===== config.mk =====
export PLATFORM = ihp-sg13g2
export DESIGN_NAME = alu_exec_unit
export DESIGN_NICKNAME = d
export VERILOG_FILES = /design/src/rtl/alu_pkg.sv /design/src/rtl/alu_iter_muldiv.sv /design/src/rtl/alu_exec_unit.sv
export SDC_FILE = /design/constraint.sdc
export NUM_CORES = 1
export LEC_CHECK = 0
export BUFFER_PORTS_ARGS = -buffer_cell sg13g2_buf_2
export CELL_PAD_IN_SITES_DETAIL_PLACEMENT = 0
export CELL_PAD_IN_SITES_GLOBAL_PLACEMENT = 1
export CORE_MARGIN = 20
export CORE_UTILIZATION = 44
export CTS_BUF_LIST = sg13g2_buf_8
export DETAILED_ROUTE_END_ITERATION = 10
export GPL_ROUTABILITY_DRIVEN = 0
export PLACE_DENSITY_LB_ADDON = 0.1
export REMOVE_ABC_BUFFERS = 1
export SLEW_MARGIN = 20
export SYNTH_ARGS = -nofsm -noshare
export SYNTH_HDL_FRONTEND = slang
export SYNTH_SLANG_ARGS = --single-unit

===== constraint.sdc =====
create_clock -name clk_i -period 3.65 [get_ports clk_i]
set_clock_uncertainty 0.2 [all_clocks]
set_input_delay 0.73 -clock clk_i [delete_from_list [all_inputs] [get_ports clk_i]]
set_output_delay 0.73 -clock clk_i [all_outputs]
set_load 0.05 [all_outputs]

===== src/rtl/alu_pkg.sv =====
// Shared ALU definitions: op-code encoding, execution-unit state encoding, default width.
// Also used by the ALU control decoder.
package alu_pkg;

    localparam int unsigned ALU_WIDTH = 32;

    typedef enum logic [2:0] {
        OP_ADD = 3'b000,
        OP_SUB = 3'b001,
        OP_MUL = 3'b010,
        OP_DIV = 3'b011,
        OP_LW  = 3'b100,
        OP_SW  = 3'b101,
        OP_BR  = 3'b110,
        OP_J   = 3'b111
    } alu_op_e;

    typedef enum logic [1:0] {
        ST_IDLE = 2'b00,
        ST_MUL  = 2'b01,
        ST_DIV  = 2'b10,
        ST_DONE = 2'b11
    } alu_state_e;

    // State entered when a request with this op is accepted; DIV by zero skips iteration.
    function automatic alu_state_e issue_state(input alu_op_e op, input logic b_zero);
        alu_state_e st;
        st = ST_DONE;
        if (op == OP_MUL) begin
            st = ST_MUL;
        end else if (op == OP_DIV && !b_zero) begin
            st = ST_DIV;
        end
        return st;
    endfunction

endpackage


===== src/rtl/alu_iter_muldiv.sv =====
// Iterative unsigned multiply (shift-add) and restoring divide, one bit per step.
// The same three registers serve both: acc = product/remainder, opa = multiplicand/quotient, opb = multiplier/divisor.
module alu_iter_muldiv
    import alu_pkg::*;
#(
    parameter int unsigned WIDTH = ALU_WIDTH
) (
    input  logic             clk,
    input  logic             rst_n,
    input  logic             start,
    input  logic             is_div,
    input  logic             step,
    input  logic [WIDTH-1:0] a,
    input  logic [WIDTH-1:0] b,
    output logic [WIDTH-1:0] result_c,
    output logic             last_c
);

    localparam int unsigned CNT_W = $clog2(WIDTH) + 1;

    logic [WIDTH-1:0] acc, opa, opb;
    logic [WIDTH-1:0] acc_n, opa_n, opb_n;
    logic [WIDTH:0]   rem_sh, diff;
    logic [CNT_W-1:0] cnt;
    logic             mode_div;

    // One iteration step; result_c is the value the step is about to commit.
    always_comb begin
        acc_n  = acc;
        opa_n  = opa;
        opb_n  = opb;
        rem_sh = {acc, opa[WIDTH-1]};
        diff   = rem_sh - {1'b0, opb};
        if (mode_div) begin
            if (!diff[WIDTH]) begin
                acc_n = diff[WIDTH-1:0];
                opa_n = {opa[WIDTH-2:0], 1'b1};
            end else begin
                acc_n = rem_sh[WIDTH-1:0];
                opa_n = {opa[WIDTH-2:0], 1'b0};
            end
        end else begin
            if (opb[0]) begin
                acc_n = acc + opa;
            end
            opa_n = {opa[WIDTH-2:0], 1'b0};
            opb_n = {1'b0, opb[WIDTH-1:1]};
        end
        result_c = mode_div ? opa_n : acc_n;
    end

    assign last_c = (cnt == CNT_W'(WIDTH - 1));

    always_ff @(posedge clk or negedge rst_n) begin
        if (!rst_n) begin
            acc      <= '0;
            opa      <= '0;
            opb      <= '0;
            cnt      <= '0;
            mode_div <= 1'b0;
        end else if (start) begin
            acc      <= '0;
            opa      <= a;
            opb      <= b;
            cnt      <= '0;
            mode_div <= is_div;
        end else if (step) begin
            acc <= acc_n;
            opa <= opa_n;
            opb <= opb_n;
            cnt <= cnt + 1'b1;
        end
    end

endmodule


===== src/rtl/alu_exec_unit.sv =====
// ALU execution unit: valid/ready handshake, single-cycle ops, and control of the
// iterative MUL/DIV datapath. Results are registered and held until consumed.
module alu_exec_unit
    import alu_pkg::*;
#(
    parameter int unsigned WIDTH = ALU_WIDTH
) (
    input  logic             clk_i,
    input  logic             rst_n_i,
    input  logic             valid_i,
    output logic             ready_o,
    input  logic [2:0]       alu_op_i,
    input  logic [WIDTH-1:0] a_i,
    input  logic [WIDTH-1:0] b_i,
    output logic             valid_o,
    input  logic             ready_i,
    output logic [WIDTH-1:0] result_o,
    output logic             zero_o,
    output logic             div_by_zero_o,
    output logic             busy_o
);

    alu_state_e       state, state_n;
    alu_op_e          op_c;
    logic             accept_c, b_zero_c, iter_start_c, step_c, last_c;
    logic             load_c, load_dbz_c;
    logic [WIDTH-1:0] alu_res_c, iter_res_c, load_val_c;

    assign op_c         = alu_op_e'(alu_op_i);
    assign b_zero_c     = (b_i == '0);
    assign ready_o      = (state == ST_IDLE) || ((state == ST_DONE) && ready_i);
    assign accept_c     = valid_i && ready_o;
    assign step_c       = (state == ST_MUL) || (state == ST_DIV);
    assign iter_start_c = accept_c && ((op_c == OP_MUL) || ((op_c == OP_DIV) && !b_zero_c));

    // Single-cycle arithmetic; MUL/DIV come from the iterative datapath.
    always_comb begin
        alu_res_c = '0;
        case (op_c)
            OP_ADD, OP_LW, OP_SW: alu_res_c = a_i + b_i;
            OP_SUB, OP_BR:        alu_res_c = a_i - b_i;
            OP_J:                 alu_res_c = b_i;
            default:              alu_res_c = '0;
        endcase
    end

    alu_iter_muldiv #(
        .WIDTH (WIDTH)
    ) u_muldiv (
        .clk      (clk_i),
        .rst_n    (rst_n_i),
        .start    (iter_start_c),
        .is_div   (op_c == OP_DIV),
        .step     (step_c),
        .a        (a_i),
        .b        (b_i),
        .result_c (iter_res_c),
        .last_c   (last_c)
    );

    // Next state plus the value loaded into the result registers.
    always_comb begin
        state_n    = state;
        load_c     = 1'b0;
        load_val_c = alu_res_c;
        load_dbz_c = 1'b0;
        case (state)
            ST_IDLE: begin
                if (valid_i) begin
                    state_n = issue_state(op_c, b_zero_c);
                end
            end
            ST_MUL, ST_DIV: begin
                if (last_c) begin
                    state_n = ST_DONE;
                end
            end
            ST_DONE: begin
                if (ready_i) begin
                    state_n = valid_i ? issue_state(op_c, b_zero_c) : ST_IDLE;
                end
            end
            default: state_n = ST_IDLE;
        endcase

        if (step_c && last_c) begin
            load_c     = 1'b1;
            load_val_c = iter_res_c;
        end else if (accept_c && !iter_start_c) begin
            load_c = 1'b1;
            if (op_c == OP_DIV) begin
                load_val_c = '1;
                load_dbz_c = 1'b1;
            end
        end
    end

    always_ff @(posedge clk_i or negedge rst_n_i) begin
        if (!rst_n_i) begin
            state         <= ST_IDLE;
            valid_o       <= 1'b0;
            busy_o        <= 1'b0;
            result_o      <= '0;
            zero_o        <= 1'b0;
            div_by_zero_o <= 1'b0;
        end else begin
            state   <= state_n;
            valid_o <= (state_n == ST_DONE);
            busy_o  <= (state_n == ST_MUL) || (state_n == ST_DIV);
            if (load_c) begin
                result_o      <= load_val_c;
                zero_o        <= (load_val_c == '0);
                div_by_zero_o <= load_dbz_c;
            end
        end
    end

endmodule

==> out/results.tsv, run 1 <==
metric	value	unit
reg2reg_depth	21	
core_region_area	61600	sq um
worstMarginPinSlew	0.623	ns
antenna_found_initial	0	
min_from	result_o[31]	
criticalPathCategory	in2reg	
yosys_warnings	1	
drt_pass1_iterations	5	
syn_to_final_growth	15.4	%
dieArea	84600	sq um
critical_path.top_delay_family	simple AND/OR/NAND/NOR gates	
yosysMostFrequentCell	buf_1	
clk_pin_slew	0.03	ns
yosysUniqueCellTypes	38	
yosysTopAreaCellShare	25.0	%
n_antenna_cell	0	
timing.final.hold_violations	0	
ios	108	
wl_per_cell	30.8	microns
fin_crit_sh	101	%
power_frac_seq	32.0	%
p_int	6.40	mW
ys_top_cells_by_area	dfrbpq_1 (25%), xnor2_1 (7.6%), o21ai_1 (7.5%), buf_1 (6.1%), a21oi_1 (5.6%)	
seqCellArea	6910	sq um
p_total	11.0	mW
postRouteAntennaNets	0	
min_period	3.68	ns
slew_headroom	75.1	%
grtUsageTotal	12.5	%
p_leak	1980	nW
worstSkewPairLatency	0.32	ns
dpl_cell_area	29700	sq um
cts_root_buf	buf_8	
crit_path_top_delay_cell	a221oi_1	
crit_required	3.65	ns
htreeDepth	5	
start_util	45.0	%
final_nets	2724	
setup_viol	1	
cts_buffers	49	
grt_pass1_vias	16800	
syn_inst	2244	
whs_endpoint	result_o[31]	
grt_pass1_wl	122000	microns
gr-total-overflow	0	
r2r_end	zero_o	
cts_tree	built	
worstReg2RegStart	u_muldiv.acc[4]	
synth_area_leader_cell	dfrbpq_1	
dieWidth	291	microns
holdPathStages	2	
ys_top_cells_by_count	buf_1 (233), o21ai_1 (229), nand2_1 (208)	
cp-end-kind	register	
totalWireLength	82100	microns
violations	max-fanout violations, negative setup slack	
hold_ws	0.0913	ns
drc	0	
final_util	51.9	%
synth-seq-cells	141	
combPwrFrac	53.8	%
stdcell_count	2664	
status	complete, but fails checks	
irDropWorstVdd	19900	uV
vias_per_cell	6.38	
multiInputGateArea	17600	sq um
final_area	32000	sq um
grt_max_degree	17	
rsz0062_at_grt	true	
cp.arrival	3.67	ns
start_kind	input pin	
n_tap_cell	0	
vias	17000	
drv_cap	0	
slowest_delay	0.22	ns
hold_path.class	reg2reg	
power_switching	4.57	mW
p_clk_share	14.2	%
synth_ff_type	dfrbpq_1	
port_buffers	107	
place_ws	-0.539	ns
drtIter0Drc	1022	
clock_sinks	141	
swShare	41.7	%
cpMostUsedCell	a221oi_1	
slew_violations	0	
layout-drive-gt1-share	11.1	%
p_per_area	343	nW/um^2
netlist_area	27700	sq um
avgSynthCellArea	12.3	sq um
die_h	291	microns
dp_cells	2538	
worst_slack	-0.0287	ns
fp-row-count	65	
max_freq	0.272	GHz
dp_hpwl	67600	microns
cts_buffer_depth	3	
yosysSeqAreaShare	25.0	%
worstPathMaxFanout	4	
ff2ff_setup_slack	0.15	ns
cp_num_buf_inv	7	
final.fill_count	3815	
fanout_violations	1	
fin_setup_tns	-0.0287	ns
==> logic make-up (layout without fill, tap and decap cells) <==
| family | count (synthesis) | count (layout) | share of synthesized area, % |
|---|---|---|---|
| AND/OR/NAND/NOR | 849 | 849 | 27.2 |
| XOR/XNOR | 196 | 196 | 10.3 |
| multiplexers | 50 | 50 | 3.28 |
| AO/OA/AOI/OAI | 598 | 598 | 22.1 |
| buffers and inverters | 410 | 830 | 12.2 |
| flip-flops | 141 | 141 | 25.0 |
==> per-layer routing <==
metal	vias up	routed length (microns)	global-route usage, %
Metal1	8580	-	-
Metal2	7885	37900	27.7
Metal3	525	40800	22.5
Metal4	13	3180	0.208
Metal5	-	180	0.0647
==> worst max path at each step <==
stage             from      to  slack, ns  cells past startpoint
2_1_floorplan  b_i[11]  zero_o      -1.12                     17
3_3_place_gp    b_i[5]  zero_o      -0.52                     21
3_5_place_dp    b_i[5]  zero_o      -0.54                     21
4_1_cts         b_i[3]  zero_o    0.00004                     22
5_1_grt         b_i[0]  zero_o      -0.14                     24
6_report        b_i[1]  zero_o      -0.03                     25
==> registers in the layout, summed over array words and instances, names as in the netlist <==
signal,cells
state,2
zero_o,1
u_muldiv.opa,32
result_o,32
valid_o,1
div_by_zero_o,1
u_muldiv.cnt,6
u_muldiv.acc,32
u_muldiv.opb,32
u_muldiv.mode_div,1
busy_o,1
==> cell usage in the layout (no fill, tap or decap), types with 12 or more instances in the layout <==
master    Yosys  routed
a21o_1       52      51
a21oi_1     170     158
a21oi_2       1      13
a221oi_1     65      65
a22oi_1      80      80
and2_1       56      56
and3_1       18      18
buf_1       233     477
buf_2        31     151
buf_4        22      13
buf_8        18      69
dfrbpq_1    141     138
inv_1       103     115
mux2_1       50      49
nand2_1     208     205
nand2b_1     53      52
nand3_1      59      59
nand4_1      36      36
nor2_1      195     192
nor2b_1      39      38
nor3_1       65      59
nor3_2        6      12
nor4_1       18      12
nor4_2        6      12
o21ai_1     229     229
or2_1        26      26
or3_1        22      22
or4_1        18      18
xnor2_1     145     145
xor2_1       51      51
==> power by group through the flow <==
stage | Combinational, mW | Clock [mW] | Sequential, mW
detailed placement | 5.62 | 0 | 3.52
CTS | 5.71 | 1.56 | 3.51
floorplan | 3.32 | 0 | 3.77
finish | 5.90 | 1.56 | 3.52
global placement | 5.57 | 0 | 3.51
global route | 6.44 | 1.64 | 3.58
==> timing repair <==
action,4_1_cts,5_1_grt
pin swaps,52,76
gates resized for setup,26,54
setup endpoints to repair,3,45
setup buffers,41,26
hold buffers,0,0
==> worst register-to-register path: stages (launching register included) <==
cell and delay [ns]:
dfrbpq_1 0.18, buf_1 0.17, buf_1 0.17, xnor2_1 0.08, a21oi_1 0.10, nand2_1 0.06, or3_1 0.20, buf_1 0.14
a221oi_1 0.19, nor3_2 0.11, a221oi_1 0.16, or3_1 0.16, a21o_1 0.11, nand3_1 0.15, xnor2_1 0.19, mux2_1 0.17
a22oi_1 0.13, or4_1 0.24, or4_1 0.19, nor4_2 0.10, nand4_1 0.13, o21ai_1 0.06
==> cell type report <==
cell class / instances / area share (%)
repair buffers: 664 / 17.6
clock buffers: 49 / 3.62
multi-input cells: 1693 / 55.1
inverters: 104 / 1.78
clock inverters: 13 / 0.221
flip-flops and latches: 141 / 21.6
Power figures use the tool's default switching activity.
==> run 2: changes to the inputs <==
--- a/config.mk
+++ b/config.mk
@@ -13,8 +13,9 @@
 export CTS_BUF_LIST = sg13g2_buf_8
 export DETAILED_ROUTE_END_ITERATION = 10
 export GPL_ROUTABILITY_DRIVEN = 0
-export PLACE_DENSITY_LB_ADDON = 0.1
+export PLACE_DENSITY = 0.85
 export REMOVE_ABC_BUFFERS = 1
+export SETUP_SLACK_MARGIN = 0.2
 export SLEW_MARGIN = 20
 export SYNTH_ARGS = -nofsm -noshare
 export SYNTH_HDL_FRONTEND = slang
==> out/results.tsv, run 2 (same netlist as run 1, synthesis figures left out) <==
metric	value	unit
status	complete, but fails checks	
violations	max-fanout violations, negative setup slack	
stdcell_count	2691	
grt_pass1_wl	120000	microns
dp_cells	2518	
drc	0	
port_buffers	107	
totalWireLength	81200	microns
die_h	291	microns
cts_buffers	49	
worst_slack	-0.136	ns
start_util	45.0	%
vias	18000	
clk_pin_slew	0.03	ns
n_antenna_cell	0	
wl_metal4	7440	microns
criticalPathCategory	in2reg	
drt_pass1_iterations	7	
slew_violations	0	
irDropWorstVdd	20200	uV
cp-end-kind	register	
core_region_area	61600	sq um
final.fill_count	3673	
metal2_length	37300	microns
dpl_cell_area	29600	sq um
syn_to_final_growth	17.6	%
wl_metal3	36300	microns
worstMarginPinSlew	0.609	ns
grt_pass1_vias	16900	
gr-total-overflow	0	
final_area	32600	sq um
layout_commonest_cell	buf_1	
place_ws	-0.414	ns
setup_viol	3	
cts_tree	built	
crit_path_top_delay_cell	or4_1	
slew_headroom	75.7	%
ios	108	
antenna_found_initial	0	
fin_setup_tns	-0.259	ns
dp_hpwl	65100	microns
vias_per_cell	6.69	
n_tap_cell	0	
hold_ws	0.0890	ns
fanout_violations	1	
dieArea	84600	sq um
start_kind	input pin	
drtIter0Drc	1472	
worstPathMaxFanout	4	
rsz0062_at_grt	true	
cts_hold_repair.buffers	0	
crit_required	3.63	ns
dieWidth	291	microns
cts_root_buf	buf_8	
htreeDepth	5	
slowest_delay	0.23	ns
cts_buffer_depth	3	
final_util	52.9	%
p_leak	1980	nW
min_period	3.79	ns
fin_crit_sh	104	%
p_per_area	353	nW/um^2
wl_per_cell	30.2	microns
timing.final.hold_violations	0	
cpMostUsedCell	buf_1	
clock_sinks	141	
final_nets	2751	
cp.arrival	3.76	ns
max_freq	0.264	GHz
grtUsageTotal	12.1	%
fp-row-count	65	
p_total	11.5	mW
grt_max_degree	17	
drv_cap	0	
layout_common_cells	buf_1 (475), o21ai_1 (229), nand2_1 (203)	
postRouteAntennaNets	0	
layout-drive-gt1-share	13.1	%
hold_path.class	reg2reg	
worstSkewPairLatency	0.31	ns
[run 2: changes by cell type in the layout (fill, tap and decap cells not counted), sizes merged]
cell	change
buf	+27
[run 2: metal layers]
metal   up-vias  track usage (%)  share of wire (%)
Metal1     8640                -                  -
Metal2     8283             28.8                 46
Metal3     1050             19.7                 45
Metal4       20             1.08                9.2
Metal5        -                0               0.24
[run 2: where the power goes]
group | internal (mW) | switching [mW]
Combinational | 2.73 | 3.70
Sequential | 3.05 | 0.460
Clock | 0.992 | 0.547
[run 2: critical path: cells and delay by family]
| kind | cells | cell delay, ns |
|---|---|---|
| buffers and inverters | 18 | 1.36 |
| AND/OR/NAND/NOR | 6 | 0.75 |
| AO/OA/AOI/OAI | 6 | 0.63 |
| multiplexers | 1 | 0.15 |
| XOR/XNOR | 1 | 0.13 |
[run 2: path summary, 6_finish.rpt]
check	start	to	slack, ns	depth (start not counted)
max in group asynchronous	rst_n_i	u_muldiv.opa[10]	1.93	4
min	result_o[0]	result_o[0]	0.09	2
max	alu_op_i[1]	zero_o	-0.14	32
max reg2reg	u_muldiv.opb[0]	u_muldiv.acc[15]	-0.12	41
min in group asynchronous	rst_n_i	result_o[24]	0.50	1
min reg2reg	result_o[0]	result_o[0]	0.09	2
[run 2: layout make-up]
cell class	instances	area, sq um	area share [%]
inverters	104	570	1.75
repair buffers	691	6120	18.8
flip-flops and latches	141	6910	21.2
clock buffers	49	1160	3.55
clock inverters	13	70.8	0.217
multi-input cells	1693	17700	54.5
[run 2: what timing repair did]
item,CTS,global route
gates cloned,0,0
pin swaps,45,93
setup buffers,78,33
endpoints found under the setup margin,31,52
resized for setup,32,110
==> run 3: changes to the inputs <==
--- a/config.mk
+++ b/config.mk
@@ -10,10 +10,10 @@
 export CELL_PAD_IN_SITES_GLOBAL_PLACEMENT = 1
 export CORE_MARGIN = 20
 export CORE_UTILIZATION = 44
-export CTS_BUF_LIST = sg13g2_buf_8
+export CTS_BUF_LIST = sg13g2_buf_16
 export DETAILED_ROUTE_END_ITERATION = 10
 export GPL_ROUTABILITY_DRIVEN = 0
-export PLACE_DENSITY = 0.85
+export PLACE_DENSITY = 0.81
 export REMOVE_ABC_BUFFERS = 1
 export SETUP_SLACK_MARGIN = 0.2
 export SLEW_MARGIN = 20
==> out/results.tsv, run 3 (same netlist as run 1, synthesis figures left out) <==
metric	value	unit
postRouteAntennaNets	0	
htreeDepth	5	
violations	max-fanout violations, negative setup slack	
cts_buffers	49	
fin_setup_tns	-0.898	ns
p_leak	1950	nW
ios	108	
cp_num_buf_inv	27	
slew_violations	0	
drtIter0Drc	1488	
dp_cells	2521	
cp.arrival	3.89	ns
n_tap_cell	0	
drc	0	
antenna_found_initial	0	
worst_slack	-0.274	ns
syn_to_final_growth	22.2	%
timing.final.hold_violations	0	
crit_required	3.62	ns
gr-total-overflow	0	
p_per_area	376	nW/um^2
hold_path.class	reg2reg	
stdcell_count	2740	
status	complete, but fails checks	
port_buffers	107	
drv_cap	0	
layout-drive-gt1-share	12.6	%
dieWidth	291	microns
cts_root_buf	buf_16	
critical_path.top_delay_family	buffers and inverters	
dieArea	84600	sq um
die_h	291	microns
start_kind	register	
criticalPathCategory	reg2reg	
worstPathMaxFanout	4	
p_total	12.7	mW
final.fill_count	3510	
drt_pass1_iterations	7	
cts_buffer_depth	3	
rsz0062_at_grt	true	
clk_pin_slew	0.02	ns
cts_tree	built	
layout_commonest_cell	buf_1	
vias_per_cell	6.68	
fanout_violations	1	
fin_crit_sh	107	%
clock_sinks	141	
fp-row-count	65	
grtUsageTotal	12.6	%
totalWireLength	84100	microns
grt_max_degree	17	
slew_headroom	76.3	%
n_antenna_cell	0	
slowest_delay	0.20	ns
max_freq	0.255	GHz
start_util	45.0	%
cp-end-kind	register	
min_period	3.92	ns
dp_hpwl	65000	microns
wl_per_cell	30.7	microns
worstSkewPairLatency	0.30	ns
vias	18300	
final_nets	2800	
worstMarginPinSlew	0.594	ns
grt_pass1_wl	124000	microns
setup_viol	8	
crit_path_top_delay_cell	dfrbpq_2	
layout_common_cells	buf_1 (531), o21ai_1 (229), nand2_1 (204)	
irDropWorstVdd	9260	uV
grt_pass1_vias	17200	
core_region_area	61600	sq um
cpMostUsedCell	buf_1	
## run 3: cell count changes in the layout (fill, tap and decap cells not counted), sizes merged
cell and change:
buf +49
## run 3: timing repair
item                                    CTS  global route
hold buffers                              0             0
endpoints found under the setup margin   45            53
pin swaps                                53           111
gates resized for setup                  31           107
setup buffers                           122            35
## run 3: layer usage
layer / wire length (microns) / GRT usage [%]
Metal2: 39400 / 29.7
Metal5: 216 / 0
Metal3: 37700 / 20.5
Metal4: 6850 / 1.15
## run 3: worst paths after layout
kind | startpoint | end | slack [ns] | cells after the start
worst max-delay path | u_muldiv.opb[1] | u_muldiv.acc[15] | -0.27 | 39
worst min-delay path | result_o[0] | result_o[0] | 0.09 | 2
worst max register to register | u_muldiv.opb[1] | u_muldiv.acc[15] | -0.27 | 39
worst min register to register | result_o[0] | result_o[0] | 0.09 | 2
max in group asynchronous | rst_n_i | u_muldiv.acc[26] | 1.91 | 4
min in group asynchronous | rst_n_i | u_muldiv.opb[24] | 0.46 | 1
## run 3: power breakdown
| part | switching, mW | internal, mW |
|---|---|---|
| Clock | 0.723 | 1.95 |
| Combinational | 3.81 | 2.73 |
| Sequential | 0.459 | 3.06 |
| Total | 4.99 | 7.74 |
## run 3: cell type report
cell class	count	area [sq um]	area share [%]
Clock inverter	13	70.8	0.209
Multi-Input combinational cell	1693	17700	52.4
Sequential cell	141	6910	20.4
Timing Repair Buffer	740	6340	18.7
Clock buffer	49	2220	6.57
Inverter	104	572	1.69
## run 3: worst reg2reg max path: cells and delay by family, from the launching register on
kind	cells	stage delay, ns
buffers and inverters	27	2.16
DFF	1	0.20
and+or+nand+nor	6	0.60
AOI/OAI and AO/OA	5	0.58
xor gates and xnor gates	1	0.09
## run 3: through the flow
step	setup WS, ns	utilization, %	cell area (sq um)	hold WS (ns)
floorplan	-1.12	-	24900	0.0981
global placement	-0.434	48.1	29600	0.0766
detailed placement	-0.495	48.1	29600	0.0802
CTS	-0.102	53.7	33000	0.0864
global route	-0.421	55.0	33800	0.111
finish	-0.274	55.0	33800	0.0871
